## config.mk

```make
export PLATFORM = asap7
export DESIGN_NAME = proc_control_fsm_flat
export DESIGN_NICKNAME = d
export VERILOG_FILES = /design/src/rtl/proc_pkg.sv /design/src/rtl/proc_control_fsm_if.sv /design/src/rtl/proc_ir_decode.sv /design/src/rtl/proc_control_fsm.sv /design/src/flat_wrapper.sv
export SDC_FILE = /design/constraint.sdc
export NUM_CORES = 1
export LEC_CHECK = 0
export BUFFER_PORTS_ARGS = -buffer_cell BUFx2_ASAP7_75t_R
export CAP_MARGIN = 40
export CORE_MARGIN = 1
export CORE_UTILIZATION = 52
export CORNER = TC
export DETAILED_ROUTE_END_ITERATION = 16
export PLACE_DENSITY = 0.82
export SYNTH_ARGS = -nofsm -noshare
export SYNTH_HDL_FRONTEND = slang
export SYNTH_HIERARCHICAL = 1
export SYNTH_MINIMUM_KEEP_SIZE = 0
export SYNTH_SLANG_ARGS = --single-unit
```

## constraint.sdc

```tcl
# times in ps, capacitances in fF
create_clock -name Clock -period 351 [get_ports Clock]
set_clock_uncertainty 5 [all_clocks]
set_input_delay 35.1 -clock Clock [delete_from_list [all_inputs] [get_ports Clock]]
set_output_delay 35.1 -clock Clock [all_outputs]
set_load 1 [all_outputs]
```

## src/rtl/proc_pkg.sv

```systemverilog
// Shared types and constants for the multi-cycle control sequencer.
// Optional feature macro: PROC_CTRL_SUB_EN (enables the sub opcode).
package proc_pkg;

    localparam int IR_W  = 9;
    localparam int OP_HI = 8;
    localparam int OP_LO = 6;
    localparam int X_HI  = 5;
    localparam int X_LO  = 3;
    localparam int Y_HI  = 2;
    localparam int Y_LO  = 0;

    localparam logic [2:0] OP_MV  = 3'b000;
    localparam logic [2:0] OP_MVI = 3'b001;
    localparam logic [2:0] OP_ADD = 3'b010;
    localparam logic [2:0] OP_SUB = 3'b011;

    localparam logic [1:0] BUS_REG = 2'b00;
    localparam logic [1:0] BUS_DIN = 2'b01;
    localparam logic [1:0] BUS_G   = 2'b10;

    typedef enum logic [1:0] {
        T0 = 2'd0,
        T1 = 2'd1,
        T2 = 2'd2,
        T3 = 2'd3
    } state_e;

    typedef enum logic [2:0] {
        C_MV  = 3'd0,
        C_MVI = 3'd1,
        C_ADD = 3'd2,
        C_SUB = 3'd3,
        C_ILL = 3'd4
    } op_cls_e;

endpackage

```

## src/rtl/proc_control_fsm_if.sv

```systemverilog
// Sequencer-side bundle: Run/DIN in, datapath controls and status out.
// master = sequencer, slave = datapath / instruction source.
interface proc_control_fsm_if #(
    parameter int DATA_W = 16,
    parameter int NREG   = 8
);
    logic              Run;
    logic [DATA_W-1:0] DIN;
    logic [2:0]        Sel;
    logic [1:0]        BusSrc;
    logic [NREG-1:0]   RIn;
    logic              AIn;
    logic              GIn;
    logic              AddSub;
    logic              IRIn;
    logic              Done;
    logic [DATA_W-1:0] InstrCount;

    modport master (
        input  Run, DIN,
        output Sel, BusSrc, RIn, AIn, GIn, AddSub, IRIn, Done, InstrCount
    );

    modport slave (
        output Run, DIN,
        input  Sel, BusSrc, RIn, AIn, GIn, AddSub, IRIn, Done, InstrCount
    );
endinterface

```

## src/rtl/proc_ir_decode.sv

```systemverilog
// Combinational IR decode: opcode class, X one-hot/index, Y index.
// PROC_CTRL_SUB_EN selects whether opcode 011 decodes as sub or illegal.
module proc_ir_decode
    import proc_pkg::*;
#(
    parameter int NREG = 8
) (
    input  logic [IR_W-1:0] ir_i,
    output op_cls_e         cls_o,
    output logic [NREG-1:0] x_oh_o,
    output logic [2:0]      x_o,
    output logic [2:0]      y_o
);

    assign x_o    = ir_i[X_HI:X_LO];
    assign y_o    = ir_i[Y_HI:Y_LO];
    assign x_oh_o = NREG'(1) << x_o;

    always_comb begin
        cls_o = C_ILL;
        unique case (ir_i[OP_HI:OP_LO])
            OP_MV:   cls_o = C_MV;
            OP_MVI:  cls_o = C_MVI;
            OP_ADD:  cls_o = C_ADD;
`ifdef PROC_CTRL_SUB_EN
            OP_SUB:  cls_o = C_SUB;
`endif
            default: cls_o = C_ILL;
        endcase
    end

endmodule

```

## src/rtl/proc_control_fsm.sv

```systemverilog
// T0..T3 control sequencer driving register mux, bus source and load enables.
// Optional feature macro: PROC_CTRL_SUB_EN (sub opcode, AddSub output).
module proc_control_fsm
    import proc_pkg::*;
#(
    parameter int DATA_W = 16,
    parameter int NREG   = 8
) (
    input  logic                Clock,
    input  logic                Resetn,
    proc_control_fsm_if.master  bus
);

    state_e            state_q, state_d;
    logic [IR_W-1:0]   ir_q, ir_d;
    logic [DATA_W-1:0] cnt_q, cnt_d;

    op_cls_e           cls;
    logic [NREG-1:0]   x_oh;
    logic [2:0]        x_idx;
    logic [2:0]        y_idx;

    logic [2:0]        sel;
    logic [1:0]        bus_src;
    logic [NREG-1:0]   rin;
    logic              ain;
    logic              gin;
    logic              add_sub;
    logic              irin;
    logic              done;
    logic              unused_din;

    proc_ir_decode #(.NREG(NREG)) u_dec (
        .ir_i   (ir_q),
        .cls_o  (cls),
        .x_oh_o (x_oh),
        .x_o    (x_idx),
        .y_o    (y_idx)
    );

    always_ff @(posedge Clock or negedge Resetn) begin
        if (!Resetn) begin
            state_q <= T0;
            ir_q    <= '0;
            cnt_q   <= '0;
        end else begin
            state_q <= state_d;
            ir_q    <= ir_d;
            cnt_q   <= cnt_d;
        end
    end

    always_comb begin
        state_d = state_q;
        ir_d    = ir_q;
        sel     = '0;
        bus_src = BUS_REG;
        rin     = '0;
        ain     = 1'b0;
        gin     = 1'b0;
        add_sub = 1'b0;
        irin    = 1'b0;
        done    = 1'b0;
        unique case (state_q)
            T0: begin
                irin = bus.Run;
                if (bus.Run) begin
                    ir_d    = bus.DIN[IR_W-1:0];
                    state_d = T1;
                end
            end
            T1: begin
                state_d = T0;
                unique case (cls)
                    C_MV: begin
                        sel  = y_idx;
                        rin  = x_oh;
                        done = 1'b1;
                    end
                    C_MVI: begin
                        bus_src = BUS_DIN;
                        rin     = x_oh;
                        done    = 1'b1;
                    end
                    C_ADD, C_SUB: begin
                        sel     = x_idx;
                        ain     = 1'b1;
                        state_d = T2;
                    end
                    default: done = 1'b1;
                endcase
            end
            T2: begin
                state_d = T0;
                if (cls == C_ADD || cls == C_SUB) begin
                    sel     = y_idx;
                    gin     = 1'b1;
`ifdef PROC_CTRL_SUB_EN
                    add_sub = (cls == C_SUB);
`endif
                    state_d = T3;
                end
            end
            T3: begin
                bus_src = BUS_G;
                rin     = x_oh;
                done    = 1'b1;
                state_d = T0;
            end
            default: state_d = T0;
        endcase
    end

    assign cnt_d = done ? cnt_q + DATA_W'(1) : cnt_q;

    // Upper DIN bits belong to the datapath (immediates), not to the IR.
    assign unused_din = ^bus.DIN[DATA_W-1:IR_W];

    assign bus.Sel        = sel;
    assign bus.BusSrc     = bus_src;
    assign bus.RIn        = rin;
    assign bus.AIn        = ain;
    assign bus.GIn        = gin;
    assign bus.AddSub     = add_sub;
    assign bus.IRIn       = irin & Resetn;
    assign bus.Done       = done;
    assign bus.InstrCount = cnt_q;

endmodule
```

## src/flat_wrapper.sv

```systemverilog
// flat-port wrapper written by rule: the top's interface ports become plain ports
module proc_control_fsm_flat import proc_pkg::*;
#(
    parameter int DATA_W = 16,
    parameter int NREG   = 8
)
  (Clock, Resetn, bus_Run, bus_DIN, bus_Sel, bus_BusSrc, bus_RIn, bus_AIn, bus_GIn, bus_AddSub, bus_IRIn, bus_Done, bus_InstrCount);
  proc_control_fsm_if #(.DATA_W(DATA_W), .NREG(NREG)) bus_i ();
  input  logic Clock;
  input  logic Resetn;
  input wire logic [$bits(bus_i.Run)-1:0] bus_Run;
  input wire logic [$bits(bus_i.DIN)-1:0] bus_DIN;
  output wire logic [$bits(bus_i.Sel)-1:0] bus_Sel;
  output wire logic [$bits(bus_i.BusSrc)-1:0] bus_BusSrc;
  output wire logic [$bits(bus_i.RIn)-1:0] bus_RIn;
  output wire logic [$bits(bus_i.AIn)-1:0] bus_AIn;
  output wire logic [$bits(bus_i.GIn)-1:0] bus_GIn;
  output wire logic [$bits(bus_i.AddSub)-1:0] bus_AddSub;
  output wire logic [$bits(bus_i.IRIn)-1:0] bus_IRIn;
  output wire logic [$bits(bus_i.Done)-1:0] bus_Done;
  output wire logic [$bits(bus_i.InstrCount)-1:0] bus_InstrCount;
  assign bus_i.Run = bus_Run;
  assign bus_i.DIN = bus_DIN;
  assign bus_Sel = bus_i.Sel;
  assign bus_BusSrc = bus_i.BusSrc;
  assign bus_RIn = bus_i.RIn;
  assign bus_AIn = bus_i.AIn;
  assign bus_GIn = bus_i.GIn;
  assign bus_AddSub = bus_i.AddSub;
  assign bus_IRIn = bus_i.IRIn;
  assign bus_Done = bus_i.Done;
  assign bus_InstrCount = bus_i.InstrCount;
  proc_control_fsm #(.DATA_W(DATA_W), .NREG(NREG)) u_core (.Clock(Clock), .Resetn(Resetn), .bus(bus_i));
endmodule
```

* Word level (Yosys, flattened, before mapping)
Index checks and enable logic that the tools add are counted.
** Word-level totals
- Register bits :: 27
- Bits of input ports :: 19
- Word-level logic and storage cells :: 41
** Operators by class
- Add/sub/neg operators :: 1
- Eq/ne operators :: 9
- Shift-type cells :: 1
- Multiplexer cells :: 19
- Bitwise gates (word level) :: 1
- Reductions and logical operators :: 7
** Operators by type and width (number)
- 16-bit by 1-bit adder with 16-bit output (second input constant) :: 1
- 8-bit one-hot mux with 2 select lines :: 1
- 3-bit one-hot mux with 2 select lines :: 2
- 3-bit by 2-bit equality test with 1-bit output (second input constant) :: 3
- 3-bit one-hot mux with 3 select lines :: 1
- 8-bit two-way mux :: 1
- 2-bit one-hot mux with 4 select lines :: 1
- 1-bit by 3-bit << shifter with 8-bit output (first input constant) :: 1
- 1-bit two-way mux :: 7
- 3-bit by 1-bit equality test with 1-bit output (second input constant) :: 2
- 3-bit zero test :: 2
- 2-bit two-way mux :: 3
- 2-bit equality test (second input constant) :: 2
- 2-bit one-hot mux with 2 select lines :: 1
- 2-bit OR reduction :: 2
- 3-bit two-way mux :: 1
- 2-bit by 1-bit equality test with 1-bit output (second input constant) :: 1
- 2-bit zero test :: 1
- 2-bit != test (second input constant) :: 1
- 1-bit one-hot mux with 2 select lines :: 1
- 2-bit AND reduction :: 1
- 1-bit AND :: 1
- 1-bit logical OR :: 1

* Longest topological paths before layout
Gate-level depths: netlist (run 1).
- Depth in word-level cells :: 6
- Depth in mapped cells :: 8
- Gate-level depth less buffers :: 7

* Cells and area by module
Netlist (run 1), hierarchy kept.
** Modules (own cells, without submodules)
- proc_control_fsm :: instances 1, cells each 144, area an instance 20.660 sq um, sequential area each 10.235 sq um
- proc_ir_decode :: instances 1, cells each 24, area an instance 1.852 sq um, sequential area each 0.000 sq um

* Worst setup path before layout (run 1)
OpenSTA, ideal clock, no wires.
- Kind :: flip-flop to flip-flop
- Start point :: reg u_core.ir_q[6]
- End point :: reg u_core.cnt_q[14], in the netlist u_core/bus.InstrCount[14]
- Library setup time :: 24.9 ps
- Data arrival time :: 265.3 ps
- Slack :: 55.8 ps
- Cell stages (with the launch flop) :: 9
- Path through :: DFFASRHQNx1 -> INVx1 -> AO21x1 -> INVx1 -> AO31x2 -> OR3x1 -> BUFx6f -> OR5x1 -> XNOR2x1
** Between the ends
- Longest elaborated chain between the ends :: 6
- Elaborated cells on any way between the ends :: 9
- Those cells by class :: eq/ne: 4; mux: 3; reduce/logical: 2
** Ends and longest elaborated chain
- start, declared :: line proc_control_fsm.sv:15 : logic [IR_W-1:0] ir_q, ir_d;
- start signal, assigned :: line proc_control_fsm.sv:48 : ir_q <= ir_d;
- 3-bit by 2-bit equality test with 1-bit output (tied with other cells) :: line proc_ir_decode.sv:21 : unique case (ir_i[OP_HI:OP_LO])
- 3-bit one-hot mux with 3 select lines (*) :: line proc_ir_decode.sv:21
- net u_core.cls[2] :: line proc_control_fsm.sv:18 : op_cls_e cls;
- 3-bit by 2-bit equality test with 1-bit output :: line proc_control_fsm.sv:74 : unique case (cls)
- 2-bit OR reduction (*) :: line proc_control_fsm.sv:74
- 1-bit two-way mux (*) :: line proc_control_fsm.sv:74
- 1-bit one-hot mux with 2 select lines (*) :: line proc_control_fsm.sv:64 : unique case (state_q)
- end signal, assigned :: line proc_control_fsm.sv:49 : cnt_q <= cnt_d;
- end, declared :: line proc_control_fsm.sv:16 : logic [DATA_W-1:0] cnt_q, cnt_d;
Mark *: on every way through the listed nets, which the timed path passes. The rest lies on a longest branch.
A chain may end at the register's enable or synchronous reset.

* Worst setup path after layout (run 1)
- Start point :: reg u_core.ir_q[8]
- End point :: out bus_Sel[2]
** Between the ends
- Longest elaborated chain between the ends :: 6
- Elaborated cells on any way between the ends :: 12
- Those cells by class :: eq/ne: 4; mux: 4; reduce/logical: 4
** Ends and longest elaborated chain
- 3-bit by 2-bit equality test with 1-bit output (tied with other cells) :: line proc_ir_decode.sv:21
- 3-bit one-hot mux with 3 select lines (*) :: line proc_ir_decode.sv:21
- net u_core.cls[1] :: line proc_control_fsm.sv:18
- 3-bit by 2-bit equality test with 1-bit output :: line proc_control_fsm.sv:74, proc_control_fsm.sv:95
- 2-bit OR reduction or 1-bit logical OR (tied branches) :: line proc_control_fsm.sv:74, proc_control_fsm.sv:95
- 3-bit one-hot mux with 2 select lines or 3-bit two-way mux (tied branches) :: line proc_control_fsm.sv:74, proc_control_fsm.sv:95
- 3-bit one-hot mux with 2 select lines (*) :: line proc_control_fsm.sv:64
- end, declared :: line flat_wrapper.sv:13 : output wire logic [$bits(bus_i.Sel)-1:0] bus_Sel;
Marks and branches as above.

==> flow_metrics.tcl, run 1 <==
set metrics [dict create \
    outcome "completed" \
    crit_slowest_cell "DFFASRHQNx1" \
    start_kind "flop" \
    finalPower_mw 0.238 \
    ys_seq_area_share_pct 45.5 \
    synth.most_common_cell "INVx1" \
    synth_adder_area_share_pct 0 \
    nFillCells 241 \
    hold_violations 0 \
    routed_wl_um 368 \
    drive_gt1_share_pct 43.2 \
    synth-simple-area-share_pct 24.1 \
    synth_top_area_cell "DFFASRHQNx1" \
    maxClockFrequency_ghz 3.01 \
    die_x_um 8.58 \
    worstSkewPairLatency_ps 51 \
    arrival_ps 292 \
    clk_pin_slew_ps 43 \
    p_leak_nw 21.3 \
    die-area_um2 73.6 \
    clk_path_buf_depth 2 \
    synth_comb_area_leader "simple AND/OR/NAND/NOR gates" \
    synth_xor_xnor_area_share_pct 9.46 \
    swShare_pct 36.1 \
    yosysWarnings 34 \
    io_pins 53 \
    coreArea_um2 42.3 \
    ys_top_cells_by_area "DFFASRHQNx1 (45%), XNOR2x2 (7.1%), AND2x2 (7.0%)" \
    power_density_nw_per_um2 8320 \
    postSynthAreaPerCell_um2 0.134 \
    synth-compound-area-share_pct 9.78 \
    syn_to_final_growth_pct 27.4 \
    track_usage_pct 6.43 \
    path_class "flop to output port" \
    setup_violations 0 \
    crit_buf_inv 3 \
    ys_ff_latch 27 \
    p_int_mw 0.152 \
    seqPwrFrac_pct 43.6 \
    crit_path_end_kind "output port" \
    globalRouteOverflowTotal 0 \
    wl_m2_um 145 \
    port_buffers 44 \
    drtAntennaViolNets 0 \
    hold_path.class "primary input to asynchronous set/reset pin" \
    nets 263 \
    floorplan.rows 24 \
    cts_setup_buffers 0 \
    crit_family "flip-flops" \
    clockPowerShare_pct 15.8 \
    grt_first_pass_wirelength_um 628 \
    pwr-share-comb_pct 40.7 \
    final_core_utilization_pct 67.7 \
    dieHeight_um 8.58 \
    first_pass_iters 2 \
    worstPathRequired_ps 311 \
    dpl.hpwl_um 291 \
    grt_max_degree 29 \
    maxSlewHeadroom_pct 61.8 \
    period_needed_ps 333 \
    design_area_um2 28.7 \
    synth.cell_area_um2 22.5 \
    viasPerCell 5.32 \
    drv_cap 0 \
    worst_pin_slew_ps 122 \
    path_cells "INVx1 > INVx1 > AND3x4 > NOR2x1 > AO22x1 > AND2x2 > AO32x1 > BUFx2" \
    period_share_pct 94.8 \
    cpMostUsedCell "INVx1" \
    drt_iter0_drc 27 \
    tritoncts "built" \
    routed-wl-m3_um 176 \
    wl_m4_um 29 \
    synth_cell_types 25 \
    syn_inst 168 \
    p_sw_mw 0.0862 \
    slowest_delay_ps 69 \
    rsz0062_at_grt "false" \
    finalSetupTns_ps 0 \
    cts_made_buffers 3 \
    crit_fanout 5 \
    synth_flop_cell "DFFASRHQNx1" \
    drc 0 \
    peakVddDrop_mv 1.81 \
    initial_core_util_pct 53.2 \
    yosysTopAreaCellShare_pct 45.5 \
    clockRootBuffer "BUFx2" \
    vias 1547 \
    cts.htree.levels 1 \
    wl_per_cell_um 1.26 \
    routabilityCongestion 0.486 \
    r2r_slack_ps 33 \
    cts_sinks 27 \
    synthArstFlopShare_pct 100 \
    grt_pass1_vias 1501 \
    synthTopCellsByCount "INVx1 (32), DFFASRHQNx1 (27), AND2x2 (18)" \
    placed_area_um2 27.5 \
    slew_viol_final 0 \
    diodes 0 \
]
## layout by cell type, fill, tap and decap left out
cell type	n
AO31x2	1
TIEHIx1	27
OR3x1	7
OR5x1	2
AO32x1	3
NOR2x1	13
AND2x2	18
XNOR2x1	3
XNOR2x2	10
AND3x1	4
BUFx2	58
AO21x1	12
INVx2	4
AO22x1	1
OAI21x1	2
INVx1	32
OA21x2	2
OR4x2	1
OR4x1	4
AND3x4	1
BUFx3	1
DFFASRHQNx1	27
OR2x2	2
AND3x2	6
OR2x4	1
TIELOx1	1
## worst register-to-register path, delay by kind of cell, from the launching register on
kind / cells / stage delay (ps)
compound gates: 2 / 59
simple gates: 2 / 116
buf+inv: 2 / 37
flops: 1 / 71
xor+xnor: 1 / 14
## state kept, by name, indices dropped and copies added (netlist names)
name	cells
u_core/bus.InstrCount	16
u_core/ir_q	9
u_core/state_q	2
## cell type report
cell class | count | area, um^2 | area share, %
Sequential cell | 27 | 10.2 | 35.7
Tap cell | 48 | 1.40 | 4.88
Clock buffer | 4 | 0.292 | 1.02
Multi-Input combinational cell | 93 | 9.87 | 34.4
Timing Repair Buffer | 55 | 4.02 | 14.0
Tie cell | 28 | 1.22 | 4.27
Inverter | 36 | 1.63 | 5.69
## per-stage QoR
step / std cells / setup WS (ps) / hold slack (ps)
2_1_floorplan: 194 / 55.8 / 8.94
3_3_place_gp: 277 / 40.6 / 54.0
3_5_place_dp: 277 / 35.1 / 53.6
4_1_cts: 291 / 4.56 / 7.01
5_1_grt: 291 / 5.20 / 6.34
6_report: 291 / 18.4 / 7.30
## path summary, 6_finish.rpt
check                                     startpoint                        end  cells past startpoint
max in group asynchronous                     Resetn             u_core/ir_q[6]                      2
min in group Clock                        bus_DIN[4]             u_core/ir_q[4]                      3
max                                   u_core/ir_q[8]                 bus_Sel[2]                      8
min reg2reg                u_core/bus.InstrCount[14]  u_core/bus.InstrCount[14]                      2
min                                           Resetn   u_core/bus.InstrCount[2]                      2
max reg2reg                           u_core/ir_q[6]  u_core/bus.InstrCount[14]                      7
## kinds of logic (layout without fill, tap and decap cells)
| kind of cell | Yosys count | after routing |
|---|---|---|
| other | 2 | 28 |
| and+or+nand+nor | 59 | 59 |
| buffers and inverters | 46 | 95 |
| AOI/OAI and AO/OA | 21 | 21 |
| xor gates and xnor gates | 13 | 13 |
| DFF | 27 | 27 |
## repair_timing
| item | in CTS | in global routing |
|---|---|---|
| hold endpoints to repair | 36 | 0 |
| setup endpoints to repair | 0 | 3 |
| resized for setup | 0 | 2 |
| hold buffers | 10 | 0 |
## power groups by stage
stage | logic [mW] | clock network (mW) | registers, mW
after global routing | 0.103 | 0.0403 | 0.105
after detailed placement | 0.0947 | 0 | 0.107
after floorplan | 0.0753 | 0 | 0.104
final | 0.0970 | 0.0376 | 0.104
after CTS | 0.0967 | 0.0382 | 0.104
after global placement | 0.0933 | 0 | 0.106
## layer usage
metal	GRT usage [%]	part of all wire, %	vias up
M7	0	0	-
M6	0	0	0
M5	2.64	4.3	0
M4	1.81	7.9	20
M3	13.0	48	80
M2	13.9	39	811
M1	-	-	636
(Power assumes the default switching activity.)
==> run 2, diff against run 1 <==
--- a/config.mk
+++ b/config.mk
@@ -8,10 +8,11 @@
 export BUFFER_PORTS_ARGS = -buffer_cell BUFx2_ASAP7_75t_R
 export CAP_MARGIN = 40
 export CORE_MARGIN = 1
-export CORE_UTILIZATION = 52
+export CORE_UTILIZATION = 56
 export CORNER = TC
 export DETAILED_ROUTE_END_ITERATION = 16
-export PLACE_DENSITY = 0.82
+export MAX_ROUTING_LAYER = M5
+export PLACE_DENSITY = 0.87
 export SYNTH_ARGS = -nofsm -noshare
 export SYNTH_HDL_FRONTEND = slang
 export SYNTH_HIERARCHICAL = 1
==> constraint.sdc (replaced) <==
# times in ps, capacitances in fF
create_clock -name Clock -period 413 [get_ports Clock]
set_clock_uncertainty 5 [all_clocks]
set_input_delay 41.3 -clock Clock [delete_from_list [all_inputs] [get_ports Clock]]
set_output_delay 41.3 -clock Clock [all_outputs]
set_load 1 [all_outputs]
==> run 2 against run 1 <==
Global-route usage rose by 2.9 points; flip-flop and latch count stayed put; via count down 0.19%; die area down 5.5%; hold slack better by 3.1 ps; non-clock buffer count did not move; first-iteration DRC count up 89%; sequential power is 15% lower; sequential share of layout area up 0.055 points; combinational power is 15% lower; wire length up 1.1%.
==> flow_metrics.tcl, run 2 (same netlist as run 1, synthesis figures left out) <==
set metrics [dict create \
    outcome "completed" \
    rsz0062_at_grt "false" \
    maxClockFrequency_ghz 2.86 \
    diodes 0 \
    arrival_ps 304 \
    vias 1544 \
    crit_path_end_kind "output port" \
    io_pins 53 \
    crit_slowest_cell "DFFASRHQNx1" \
    initial_core_util_pct 57.9 \
    crit_fanout 5 \
    place_ws_ps 97.0 \
    grt_first_pass_wirelength_um 638 \
    first_pass_iters 2 \
    drt_iter0_drc 51 \
    power_density_nw_per_um2 7330 \
    crit_buf_inv 3 \
    cts.repair.resized 0 \
    clk_path_buf_depth 2 \
    routabilityCongestion 0.529 \
    final_cells 289 \
    crit_family "simple AND/OR/NAND/NOR gates" \
    finalPower_mw 0.210 \
    hold_ws_ps 10.4 \
    drtAntennaViolNets 0 \
    path_class "flop to output port" \
    die_x_um 8.34 \
    finalSetupTns_ps 0 \
    hold_violations 0 \
    worstSkewPairLatency_ps 51 \
    floorplan.rows 23 \
    maxSlewHeadroom_pct 61.2 \
    port_buffers 44 \
    worstPathRequired_ps 367 \
    placed_area_um2 27.5 \
    cts.htree.levels 1 \
    grt_pass1_vias 1540 \
    cts_made_buffers 3 \
    final_cell_mix "BUFx2 (57), INVx1 (32), DFFASRHQNx1 (27), TIEHIx1 (27), AND2x2 (18)" \
    wl_per_cell_um 1.29 \
    dpl.hpwl_um 294 \
    final_core_utilization_pct 73.6 \
    die-area_um2 69.6 \
    tritoncts "built" \
    largest_reg_flops 16 \
    drive_gt1_share_pct 42.8 \
    clockRootBuffer "BUFx2" \
    start_kind "flop" \
    path_cells "INVx1 > INVx1 > AND3x1 > NOR2x1 > AO22x1 > AND2x2 > AO32x1 > BUFx2" \
    final_common_cell "BUFx2" \
    cts_setup_buffers 0 \
    slowest_delay_ps 70 \
    p_leak_nw 21.4 \
    design_area_um2 28.6 \
    syn_to_final_growth_pct 27.2 \
    grt_max_degree 29 \
    nets 263 \
    dp_cells 275 \
    drc 0 \
    setup_violations 0 \
    viasPerCell 5.34 \
    period_needed_ps 350 \
    cpMostUsedCell "INVx1" \
    drv_cap 0 \
    globalRouteOverflowTotal 0 \
    clk_pin_slew_ps 42 \
    dieHeight_um 8.34 \
    worst_pin_slew_ps 124 \
    track_usage_pct 9.32 \
    cts_hold_buf 10 \
    routed_wl_um 372 \
    period_share_pct 84.7 \
    peakVddDrop_mv 3.00 \
    hold_path.class "primary input to asynchronous set/reset pin" \
    cts_sinks 27 \
    layout_setup_ws_ps 63.1 \
    slew_viol_final 0 \
    coreArea_um2 38.9 \
]
==> run 2: final timing paths <==
| check | start | endpoint | slack [ps] | depth (start not counted) |
|---|---|---|---|---|
| setup / recovery | u_core/ir_q[6] | bus_Sel[2] | 63 | 8 |
| hold / removal | Resetn | u_core/bus.InstrCount[1] | 10 | 2 |
| setup reg to reg | u_core/ir_q[6] | u_core/bus.InstrCount[14] | 95 | 7 |
| hold reg to reg | u_core/bus.InstrCount[14] | u_core/bus.InstrCount[14] | 68 | 2 |
| max in group asynchronous | Resetn | u_core/bus.InstrCount[4] | 360 | 2 |
| min in group Clock | bus_DIN[5] | u_core/ir_q[5] | 13 | 3 |
==> run 2: layout make-up <==
type / instances / area [um^2]
Multi-Input combinational cell: 93 / 9.75
Sequential cell: 27 / 10.2
Tap cell: 46 / 1.34
Clock buffer: 4 / 0.423
Inverter: 36 / 1.63
Fill cell: 231 / 10.3
Timing Repair Buffer: 55 / 4.02
Tie cell: 28 / 1.22
==> run 2: where the power goes <==
group	total, mW	internal [mW]	switching (mW)
Sequential	0.0880	0.0764	0.0115
Clock	0.0399	0.0177	0.0222
Combinational	0.0820	0.0425	0.0394
Total	0.210	0.137	0.0732
==> run 2: per-layer routing <==
metal | GRT usage, % | routed length [um] | part of all wire (%)
M5 | 2.67 | 18 | 4.8
M3 | 14.5 | 179 | 48
M4 | 1.45 | 33 | 8.9
M7 | - | 0 | 0
M6 | - | 0 | 0
M2 | 16.3 | 141 | 38
